[src/rtl/floor_request_tracker.sv]
// Latches hall/cabin requests, tracks the one-hot cab position and derives the control FSM's request flags.
// Flags are combinational from registered state; one floor step per TRAVEL cycles; no backpressure.
module floor_request_tracker #(
  parameter int N      = 10,
  parameter int TRAVEL = 8
) (
  input  logic         clk,
  input  logic         rst,
  input  logic [N-1:0] button_out,
  input  logic [N-1:0] button_in,
  input  logic         open,
  input  logic         up,
  input  logic         down,
  output logic [N-1:0] current_floor,
  output logic         request_i,
  output logic         request_j_gt_i,
  output logic         request_j_lt_i,
  output logic [N-1:0] pending,
  output logic         arrive,
  output logic         move_err
);

  localparam int TW = $clog2(TRAVEL) + 1;
  localparam logic [TW-1:0] TLAST = TW'(TRAVEL - 1);
  localparam logic [N-1:0]  ONE   = N'(1);

  typedef enum logic [1:0] {IDLE, MOVING_UP, MOVING_DOWN} state_t;

  state_t        state, state_nx;
  logic [TW-1:0] tcnt, tcnt_nx;
  logic [N-1:0]  floor_nx, pend_nx, above_mask, below_mask;
  logic          arrive_nx, err_nx;
  logic          at_top, at_bot, go_up, go_dn, step_up, step_dn, cnt_done;

  assign at_top = current_floor[N-1];
  assign at_bot = current_floor[0];
  assign go_up  = up & ~down & ~open;
  assign go_dn  = down & ~up & ~open;

  // A move may start from IDLE or continue in the same direction; anything else aborts.
  assign step_up  = (state == IDLE || state == MOVING_UP) && go_up && !at_top;
  assign step_dn  = (state == IDLE || state == MOVING_DOWN) && go_dn && !at_bot;
  assign cnt_done = (tcnt == TLAST);

  assign err_nx = (up & at_top) | (down & at_bot) | (up & down) | ((up | down) & open);

  // Door-open clear at the current floor takes priority over a new press there.
  assign pend_nx = (pending | button_out | button_in) & ~(open ? current_floor : '0);

  always_comb begin
    state_nx  = state;
    tcnt_nx   = tcnt;
    floor_nx  = current_floor;
    arrive_nx = 1'b0;
    if (step_up) begin
      if (cnt_done) begin
        floor_nx  = current_floor << 1;
        tcnt_nx   = '0;
        arrive_nx = 1'b1;
        state_nx  = current_floor[N-2] ? IDLE : MOVING_UP;
      end else begin
        tcnt_nx  = tcnt + TW'(1);
        state_nx = MOVING_UP;
      end
    end else if (step_dn) begin
      if (cnt_done) begin
        floor_nx  = current_floor >> 1;
        tcnt_nx   = '0;
        arrive_nx = 1'b1;
        state_nx  = current_floor[1] ? IDLE : MOVING_DOWN;
      end else begin
        tcnt_nx  = tcnt + TW'(1);
        state_nx = MOVING_DOWN;
      end
    end else begin
      state_nx = IDLE;
      tcnt_nx  = '0;
    end
  end

  always_ff @(posedge clk or posedge rst) begin
    if (rst) begin
      state         <= IDLE;
      tcnt          <= '0;
      current_floor <= ONE;
      pending       <= '0;
      arrive        <= 1'b0;
      move_err      <= 1'b0;
    end else begin
      state         <= state_nx;
      tcnt          <= tcnt_nx;
      current_floor <= floor_nx;
      pending       <= pend_nx;
      arrive        <= arrive_nx;
      move_err      <= err_nx;
    end
  end

  // At the top floor the shift wraps to zero, so the above-mask correctly becomes empty.
  assign above_mask = ~((current_floor << 1) - ONE);
  assign below_mask = current_floor - ONE;

  assign request_i      = |(pending & current_floor);
  assign request_j_gt_i = |(pending & above_mask);
  assign request_j_lt_i = |(pending & below_mask);

endmodule

[config.mk]
export PLATFORM = asap7
export DESIGN_NAME = floor_request_tracker
export DESIGN_NICKNAME = d
export VERILOG_FILES = /design/src/rtl/floor_request_tracker.sv
export SDC_FILE = /design/constraint.sdc
export NUM_CORES = 1
export LEC_CHECK = 0
export ABC_AREA = 1
export BUFFER_PORTS_ARGS = -buffer_cell BUFx2_ASAP7_75t_R
export CAP_MARGIN = 20
export CORE_ASPECT_RATIO = 0.5
export CORE_MARGIN = 1
export CORE_UTILIZATION = 45
export CORNER = TC
export CTS_CLUSTER_SIZE = 14
export DETAILED_ROUTE_END_ITERATION = 10
export GPL_ROUTABILITY_DRIVEN = 0
export GPL_TIMING_DRIVEN = 0
export PLACE_DENSITY = 0.72
export SLEW_MARGIN = 20
export SYNTH_ARGS = -nofsm -noshare
export SYNTH_HDL_FRONTEND = slang
export SYNTH_SLANG_ARGS = --single-unit
[constraint.sdc]
# times in ps, capacitances in fF
create_clock -name clk -period 270 [get_ports clk]
set_clock_uncertainty 15 [all_clocks]
set_input_delay 27 -clock clk [delete_from_list [all_inputs] [get_ports clk]]
set_output_delay 27 -clock clk [all_outputs]
set_load 5 [all_outputs]
### After elaboration in Yosys (flattened, before gate mapping)

Index checks and enable logic that the tools add are counted.

| storage, ports and cells | value |
|---|---|
| register bits after elaboration | 28 |
| input bits | 25 |
| output and inout port bits | 25 |

| operators by class | value |
|---|---|
| add/sub/neg operators | 3 |
| equality and inequality tests | 3 |
| mux-type cells | 17 |
| bitwise operators | 23 |
| reductions and logical operators | 14 |

Operators by type and width:

| kind | count |
|---|---|
| $mux 10 | 5 |
| $and 10x10->10 | 4 |
| $reduce_or 10->1 | 3 |
| $not 10->10 | 2 |
| $or 10x10->10 | 2 |
| $sub 10x1->10 const B | 2 |
| $mux 4 | 3 |
| $and 1x1->1 | 8 |
| $mux 2 | 4 |
| $mux 1 | 5 |
| $add 4x1->4 const B | 1 |
| $eq 4x3->1 const B | 1 |
| $logic_and 1x1->1 | 4 |
| $or 1x1->1 | 4 |
| $not 1->1 | 3 |
| $eq 2x1->1 const B | 1 |
| $eq 2x2->1 const B | 1 |
| $logic_not 1->1 | 2 |
| $logic_not 2->1 | 1 |
| $logic_or 1x1->1 | 2 |
| $reduce_and 2->1 | 1 |
| $reduce_bool 2->1 | 1 |

### Depth between registers and ports, before layout

Gate-level depths: netlist of the first run.

| logic depth | value |
|---|---|
| depth after elaboration | 7 |
| mapped depth | 9 |
| mapped depth without buffers | 8 |

### Least setup slack after synthesis of the first run

No wires, ideal clock.

| timing path | value |
|---|---|
| path kind | flip-flop to output port |
| from | register current_floor[2] |
| to | output request_j_lt_i |
| arrival | 281.1 ps |
| required time | 228.0 ps |
| setup slack | -53.1 ps |
| cell stages (with the launch flop) | 9 |
| buffers on the path | 1 |
| cells stage by stage | DFFASRHQNx1 -> BUFx6f -> INVx1 -> NOR2x1 -> NAND2x1 -> NOR2x1 -> AOI21x1 -> OAI21x1 -> NAND3x1 |

| between the ends | value |
|---|---|
| longest elaborated chain between the ends | 3 |

RTL lines:

| element | line | text |
|---|---|---|
| from (decl) | 14 | `output logic [N-1:0] current_floor,` |
| from (signal assigned) | 92 | `current_floor <= floor_nx;` |
| $sub 10x1->10 | 101 | `assign below_mask = current_floor - ONE;` |
| $and 10x10->10 | 105 | `assign request_j_lt_i = \|(pending & below_mask);` |
| $reduce_or 10->1 | 105 |  |
| to (decl) | 17 | `output logic request_j_lt_i,` |

Every way passes these cells.

### Final worst setup path of the first run

| timing path | value |
|---|---|
| from | register current_floor[4] |
| to | output request_j_gt_i |

| between the ends | value |
|---|---|
| longest elaborated chain between the ends | 4 |

RTL lines:

| element | line | text |
|---|---|---|
| $sub 10x1->10 | 100 | `assign above_mask = ~((current_floor << 1) - ONE);` |
| $not 10->10 | 100 |  |
| $and 10x10->10 | 104 | `assign request_j_gt_i = \|(pending & above_mask);` |
| $reduce_or 10->1 | 104 |  |
| to (decl) | 16 | `output logic request_j_gt_i,` |

Every way passes these cells.

==> metrics.csv, run 1 <==
metric,value,unit
p_comb_frac,0.348,
grt_max_degree,29,
critPathKind,reg2out,
die_h,7.69,um
critical-path-max-stage-delay,65,ps
drtIter0Drc,29,
placementRows,20,
finalSetupTns,-363,ps
synth_seq_cells,28,
maxCapViolCount,0,
violations,setup timing,
n_antenna_cell,0,
min_period_over_period,1.32,
p_leak,37.2,nW
io_pins,50,
holdPathStages,4,
layout_setup_ws,-85.3,ps
clock-sinks,28,
syn_inst,218,
ff2ff_path_depth,10,
yosysWarnings,1,
dpl_cell_area,35.5,um2
final_antenna_net_count,0,
netlist_area,29.1,um2
holdWs,5.73,ps
cts_max_path_buffers,2,
area_growth,38.2,%
core_area,61.2,um2
start_util,0.476,
insertion_delay,57,ps
cp-end-kind,output pin,
p_per_area,6050,nW/um2
period_needed,355,ps
wl,674,um
syn-mean-instance-area,0.134,um2
intPower,0.149,mW
rsz0062_at_grt,yes,
ys_types,30,
io_buffer_count,49,
max_freq,2810,MHz
status,finished with violations,
finalPower,0.244,mW
path_clk_slew,32,ps
vias,2440,
switching_power,0.0947,mW
seq_power_share,0.389,
numCtsBuffers,3,
grt.overflow.total,0,
vias_per_cell,6.42,
die-area,103,um2
wl_per_cell,1.77,um
yosysSeqAreaShare,0.364,
slew_headroom,0.574,
final-setup-viol-count,18,
report.final.slew_viol_count,0,
dp_hpwl,479,um
root_buffer,BUFx4,
dp_cells,334,
htreeDepth,1,
hold_viol_final,0,
hold_class,in2reg,
remaining_drc_errors,0,
m3WireLength,328,um
instances_no_fill,380,
cp-start-kind,flop,
wl_m2,254,um
drive_above_1_share,0.471,
crit_slowest_cell,DFFASRHQNx1,
wl_m4,48,um
tightest_slew,136,ps
die_width,13.4,um
crit_path_cell_trace,BUFx6f -> NAND2x2 -> NOR2x2 -> NAND3x1 -> XOR2x2 -> NOR2x1 -> NOR2x1 -> NAND2x2 -> BUFx6f,
grt_pass1_wl,1090,um
cts_tree,done,
switching_share,0.389,
crit_path_max_fanout,7,
dp_slack,-61.6,ps
grt_pass1_vias,2307,
final_nets,366,
clkPwrFrac,0.263,
grtUsageTotal,0.0839,
stdcell_area,40.3,um2
critPathRequiredTime,228,ps
peakVddDrop,0.00208,V
post-route-util,0.658,
cp_data_arrival_time,313,ps
first_pass_iters,4,
[routing by layer]
| layer | up-vias | GRT usage | share of wire |
|---|---|---|---|
| M1 | 919 | - | - |
| M4 | 45 | 0.0179 | 0.071 |
| M3 | 135 | 0.175 | 0.49 |
| M7 | - | 0 | 0 |
| M6 | 0 | 0 | 0 |
| M2 | 1341 | 0.185 | 0.38 |
| M5 | 0 | 0.0310 | 0.062 |
[power groups by stage]
stage / clock, mW / combinational (mW) / sequential [mW]
2_1_floorplan: 0 / 0.0564 / 0.0975
3_3_place_gp: 0 / 0.0726 / 0.0978
3_5_place_dp: 0 / 0.0733 / 0.0979
4_1_cts: 0.0645 / 0.0831 / 0.0947
5_1_grt: 0.0672 / 0.0881 / 0.0949
6_report: 0.0641 / 0.0847 / 0.0947
[cell type report]
type | instances | area [um2]
Clock buffer | 3 | 0.306
Sequential cell | 28 | 10.6
Fill cell | 338 | 21.0
Buffer | 12 | 1.47
Inverter | 33 | 1.74
Tap cell | 40 | 1.17
Clock inverter | 1 | 0.0729
Multi-Input combinational cell | 144 | 16.3
Tie cell | 28 | 1.22
Timing Repair Buffer | 91 | 7.38
[kinds of logic after synthesis]
family          after synthesis  share of synthesized area
other cells                   1                    0.00150
xor+xnor                      2                     0.0110
simple gates                 87                      0.317
buf+inv                      45                     0.0925
flops                        28                      0.364
compound gates               55                      0.214
[critical path, delay by kind of cell, from the launching register on]
| kind | cells | cell delay (ps) |
|---|---|---|
| DFF | 1 | 65 |
| and+or+nand+nor | 6 | 110 |
| buffers and inverters | 2 | 46 |
| xor gates and xnor gates | 1 | 33 |
[flip-flops by register name, summed over array words and instances (netlist names)]
| name | count |
|---|---|
| pending | 10 |
| move_err | 1 |
| current_floor | 10 |
| arrive | 1 |
| state | 2 |
| tcnt | 4 |
[cell usage in the layout, fill, tap and decap left out, types with 4 or more instances in the layout]
master       Yosys  final
AND3x1           4      4
AO22x1           5      5
AOI21x1          9      9
BUFx2            9     75
BUFx3            0     14
BUFx6f           1     13
DFFASRHQNx1     28     28
INVx1           31     22
INVx2            0      6
INVx3            1      4
NAND2x1         28     22
NAND2x2         10     16
NAND3x1          6      6
NOR2x1          10      7
NOR2x2           2      5
OA21x2          13     13
OAI21x1         24     24
OR3x1           16     16
TIEHIx1          1     28
[synth_stat cells]
cell	n	area [um2]
NOR3x2	1	0.292
OR2x2	1	0.0875
OAI21x1	24	2.80
INVx3	1	0.0729
NOR2x1	10	0.875
BUFx4f	1	0.117
INVx1	31	1.36
OA21x2	13	1.33
OR5x1	1	0.117
BUFx2	9	0.656
NOR3x1	3	0.481
BUFx6f	1	0.146
INVx4	1	0.0875
NAND2x2	10	1.46
AO21x1	3	0.262
AND3x1	4	0.350
XOR2x2	2	0.321
NAND2x1	28	2.45
AO22x1	5	0.656
OR4x1	1	0.102
OR3x2	1	0.102
BUFx12f	1	0.262
NAND3x1	6	0.962
NOR2x2	2	0.292
AOI22x1	1	0.146
TIEHIx1	1	0.0437
OR3x1	16	1.40
AOI21x1	9	1.05
DFFASRHQNx1	28	10.6
AND2x2	3	0.262
[worst paths after layout]
path	startpoint	endpoint	slack [ps]
max in group asynchronous	rst	current_floor[0]	160
worst max register to register	current_floor[0]	current_floor[4]	-16
worst min-delay path	down	move_err	6
worst max-delay path	current_floor[4]	request_j_gt_i	-85
min in group asynchronous	rst	arrive	14
worst min register to register	tcnt[3]	tcnt[3]	49
[repair_timing]
item / CTS / global route
gates resized for setup: 27 / 5
hold buffers: 24 / 2
hold endpoints to repair: 13 / 27
endpoints found under the setup margin: 19 / 18
setup buffers: 15 / 0
gates cloned: 1 / 0
pin swaps: 14 / 3
Note: power is estimated with default switching activity, not from simulation.
==> inputs of run 2 (changes only) <==
CTS_BUF_LIST = BUFx2_ASAP7_75t_R   (was unset)
SKIP_LAST_GASP = 1   (was unset)
==> run 2 against run 1 <==
Net effect: the run still ends with setup timing unresolved; combinational power is essentially flat; flip-flop and latch count unchanged; via count up 1.2%; hold slack worse by 0.33 ps; first-iteration DRC count rose by 93%; critical path type unchanged; largest cell class unchanged; largest power group unchanged.
==> metrics.csv, run 2 (synthesized netlist as in run 1, its figures left out) <==
metric,value,unit
status,finished with violations,
violations,setup timing,
holdWs,5.40,ps
htreeDepth,1,
startpoint,current_floor[4],
root_buffer,BUFx2,
dp_hpwl,479,um
seq_area,10.6,um2
finalPower,0.234,mW
r2r_start,current_floor[0],
start_util,0.476,
area_growth,38.1,%
cts_max_path_buffers,2,
grt_pass1_wl,1090,um
io_pins,50,
period_needed,359,ps
layout_common_cells,"BUFx2 (81), DFFASRHQNx1 (28), TIEHIx1 (28), OAI21x1 (24), INVx1 (23)",
post-route-util,0.657,
multi_input_area,16.3,um2
insertion_delay,55,ps
hold_class,in2reg,
min_from,button_out[6],
layout_setup_ws,-88.7,ps
p_leak,37.0,nW
core_area,61.2,um2
wl_per_cell,1.75,um
clock-sinks,28,
crit_family,simple AND/OR/NAND/NOR gates,
final_nets,368,
drive_above_1_share,0.471,
final-setup-viol-count,18,
max_freq,2790,MHz
placementRows,20,
cp-end-kind,output pin,
cts_tree,done,
cp-start-kind,flop,
critical-path-max-stage-delay,70,ps
critPathRequiredTime,228,ps
wl,667,um
p_per_area,5810,nW/um2
grt_pass1_vias,2328,
layout_commonest_cell,BUFx2,
path_clk_slew,54,ps
crit_path_cell_trace,BUFx6f -> NAND2x2 -> NOR2x2 -> NAND3x1 -> XOR2x2 -> NOR2x1 -> NOR2x1 -> NAND2x2 -> BUFx6f,
crit_slowest_cell,DFFASRHQNx1,
cp_data_arrival_time,317,ps
crit_buf_inv,2,
grtUsageTotal,0.0830,
slew_headroom,0.577,
final_antenna_net_count,0,
tightest_slew,135,ps
nFillCells,336,
finalSetupTns,-445,ps
report.final.slew_viol_count,0,
vias_per_cell,6.46,
hold_viol_final,0,
reg.largest.list,"current_floor: 10 flops, pending: 10 flops, tcnt: 4 flops",
grt_max_degree,29,
die-area,103,um2
grt.overflow.total,0,
maxCapViolCount,0,
critPathKind,reg2out,
peakVddDrop,0.00318,V
die_h,7.69,um
remaining_drc_errors,0,
drtIter0Drc,56,
crit_path_max_fanout,7,
numCtsBuffers,3,
min_period_over_period,1.33,
io_buffer_count,49,
vias,2469,
die_width,13.4,um
n_antenna_cell,0,
first_pass_iters,4,
rsz0062_at_grt,yes,
run 2: cell count changes in the layout (fill, tap and decap cells not counted), sizes merged:
cell,previous run,this run
BUF,106,108
run 2: cell type report:
class | instances | area share
Clock inverter | 1 | 0.00181
Tie cell | 28 | 0.0304
Tap cell | 40 | 0.0290
Inverter | 33 | 0.0427
Timing Repair Buffer | 93 | 0.186
Multi-Input combinational cell | 144 | 0.405
Clock buffer | 3 | 0.00543
Sequential cell | 28 | 0.264
Buffer | 12 | 0.0359
run 2: power breakdown:
group | leakage [nW] | switching (mW) | internal (mW)
Combinational | 31.9 | 0.0502 | 0.0346
Sequential | 4.81 | 0.00231 | 0.0920
Clock | 0.281 | 0.0416 | 0.0133
run 2: per-layer routing:
layer | global-route usage | wire length, um
M2 | 0.187 | 253
M3 | 0.170 | 323
M4 | 0.0163 | 47
M5 | 0.0323 | 43
M6 | 0 | 0
M7 | 0 | 0
run 2: worst paths after layout:
kind                                          to  slack (ps)  cells past startpoint
worst min register to register           tcnt[3]          48                      2
min in group asynchronous               state[1]          10                      4
max in group asynchronous       current_floor[0]         162                      4
worst min-delay path                  pending[6]           5                      4
worst max-delay path              request_j_gt_i         -89                      9
worst max register to register  current_floor[4]         -23                     10
run 2: timing repair:
| item | CTS | global route |
|---|---|---|
| pin swaps | 13 | 3 |
| hold buffers | 25 | 2 |
| gates cloned | 1 | 0 |
| setup buffers | 16 | 0 |
| hold endpoints to repair | 13 | 27 |
| gates resized for setup | 22 | 4 |
| endpoints found under the setup margin | 19 | 18 |
run 2: worst register-to-register path, delay by kind of cell, from the launching register on:
family	cells	stage delay, ps
buf+inv	5	95
flops	1	68
simple gates	5	102
run 2: metrics by stage:
step                      area, um2  setup slack, ps  std cells
final                          40.3            -88.7        382
after global routing           40.3             -100        382
after CTS                      40.0            -88.5        380
after detailed placement       35.5            -61.6        334
after global placement         35.5            -60.3        334
after floorplan                30.8            -45.9        245
==> inputs of run 3 (changes only) <==
CAP_MARGIN = 25   (was 20)
CORE_MARGIN = unset   (was 1)
PLACE_DENSITY = 0.69   (was 0.72)
==> run 3 against run 2 <==
Net effect: the run still ends with setup timing unresolved; register-to-register slack got worse by 10 ps; hold slack got worse by 0.93 ps; sequential share of layout area decreased by 1.0 points; wire length decreased by 0.45%; maximum frequency increased by 0.36%; design area increased by 4.1%; critical path type unchanged; critical endpoint unchanged.
==> metrics.csv, run 3 (synthesized netlist as in run 1, its figures left out) <==
metric,value,unit
layout_common_cells,"BUFx2 (77), DFFASRHQNx1 (28), TIEHIx1 (28), OAI21x1 (24), INVx1 (22)",
wl_per_cell,1.70,um
die-area,103,um2
reg.largest.list,"current_floor: 10 flops, pending: 10 flops, tcnt: 4 flops",
path_clk_slew,53,ps
crit_family,simple AND/OR/NAND/NOR gates,
grt_pass1_wl,1070,um
critPathKind,reg2out,
crit_path_cell_trace,BUFx6f -> NAND2x2 -> NOR2x2 -> NAND3x1 -> XOR2x2 -> NOR2x1 -> NOR2x1 -> NAND2x2 -> BUFx6f,
grt_pass1_vias,2281,
final_antenna_net_count,0,
hold_viol_final,0,
final-setup-viol-count,19,
start_util,0.476,
crit_slowest_cell,DFFASRHQNx1,
core_area,61.2,um2
p_per_area,5670,nW/um2
hold_class,in2reg,
cp-end-kind,output pin,
final_nets,376,
crit_path_max_fanout,5,
max_freq,2800,MHz
htreeDepth,1,
finalSetupTns,-608,ps
io_pins,50,
drive_above_1_share,0.497,
p_leak,40.9,nW
peakVddDrop,0.00230,V
stdcell_area,41.9,um2
min_period_over_period,1.32,
crit_buf_inv,2,
die_h,7.69,um
die_width,13.4,um
numCtsBuffers,3,
area_growth,43.8,%
layout_commonest_cell,BUFx2,
critPathRequiredTime,228,ps
root_buffer,BUFx2,
period_needed,357,ps
n_antenna_cell,0,
rsz0062_at_grt,yes,
critical-path-max-stage-delay,70,ps
grtUsageTotal,0.0824,
layout_setup_ws,-87.4,ps
status,finished with violations,
nFillCells,323,
slew_headroom,0.587,
placementRows,20,
dpl_cell_area,35.5,um2
cp_data_arrival_time,315,ps
insertion_delay,56,ps
grt_max_degree,29,
grt.overflow.total,0,
io_buffer_count,49,
cts_tree,done,
dp_hpwl,485,um
tightest_slew,132,ps
post-route-util,0.684,
cts_max_path_buffers,2,
report.final.slew_viol_count,0,
maxCapViolCount,0,
drtIter0Drc,46,
vias,2417,
wl,664,um
clock-sinks,28,
cp-start-kind,flop,
violations,setup timing,
remaining_drc_errors,0,
first_pass_iters,2,
vias_per_cell,6.20,
==> run 3: cell types whose count changed in the layout (fill, tap and decap cells not counted), moves of 2 or more <==
cell / change
BUFx3: +5
BUFx2: -4
BUFx6f: +4
BUFx12f: +2
NAND2x1: -2
NAND2x2: +2
==> run 3: worst paths after layout <==
path | start | to | slack (ps) | cells past startpoint
worst min register to register | tcnt[3] | tcnt[3] | 49 | 2
worst min-delay path | button_out[7] | pending[7] | 4 | 4
min in group asynchronous | rst | tcnt[1] | 11 | 4
worst max-delay path | current_floor[1] | request_j_gt_i | -87 | 9
worst max register to register | current_floor[0] | current_floor[4] | -33 | 11
max in group asynchronous | rst | current_floor[0] | 163 | 4
==> run 3: per-stage QoR <==
stage	hold WS [ps]	total power [mW]	cells	setup WS (ps)
2_1_floorplan	19.1	0.154	245	-45.9
3_3_place_gp	38.8	0.170	334	-61.8
3_5_place_dp	39.2	0.171	334	-64.7
4_1_cts	3.25	0.236	381	-90.3
5_1_grt	1.98	0.246	390	-101
6_report	4.46	0.238	390	-87.4
==> run 3: metal layers <==
layer | part of all wire | wire length, um | global-route usage
M2 | 0.38 | 254 | 0.188
M3 | 0.48 | 317 | 0.162
M4 | 0.087 | 58 | 0.0257
M5 | 0.050 | 33 | 0.0272
M6 | 0 | 0 | 0
M7 | 0 | 0 | 0
==> run 3: area by class of cell <==
class	instances	area, um2	area share
Clock buffer	3	0.219	0.00522
Inverter	33	1.79	0.0428
Sequential cell	28	10.6	0.253
Multi-Input combinational cell	144	16.5	0.394
Tap cell	40	1.17	0.0278
Timing Repair Buffer	101	8.78	0.209
Tie cell	28	1.22	0.0292
Clock inverter	1	0.0729	0.00174
Buffer	12	1.52	0.0362
==> run 3: repair_timing <==
item / 4_1_cts / 5_1_grt
hold buffers: 25 / 2
setup buffers: 17 / 8
gates resized for setup: 34 / 20
endpoints found under the hold margin: 13 / 28
cloned: 1 / 0
pin swaps: 15 / 14
endpoints found under the setup margin: 19 / 20
==> run 3: power by group <==
part	switching, mW	internal, mW
sequential	0.00229	0.0920
clock	0.0409	0.0133
combinational	0.0508	0.0382
==> run 3: tightest hold or removal path, delay by kind of cell <==
kind                   cells  cell delay, ps
buffers and inverters      2              33
AND/OR/NAND/NOR            1              27
AO/OA/AOI/OAI              1              15
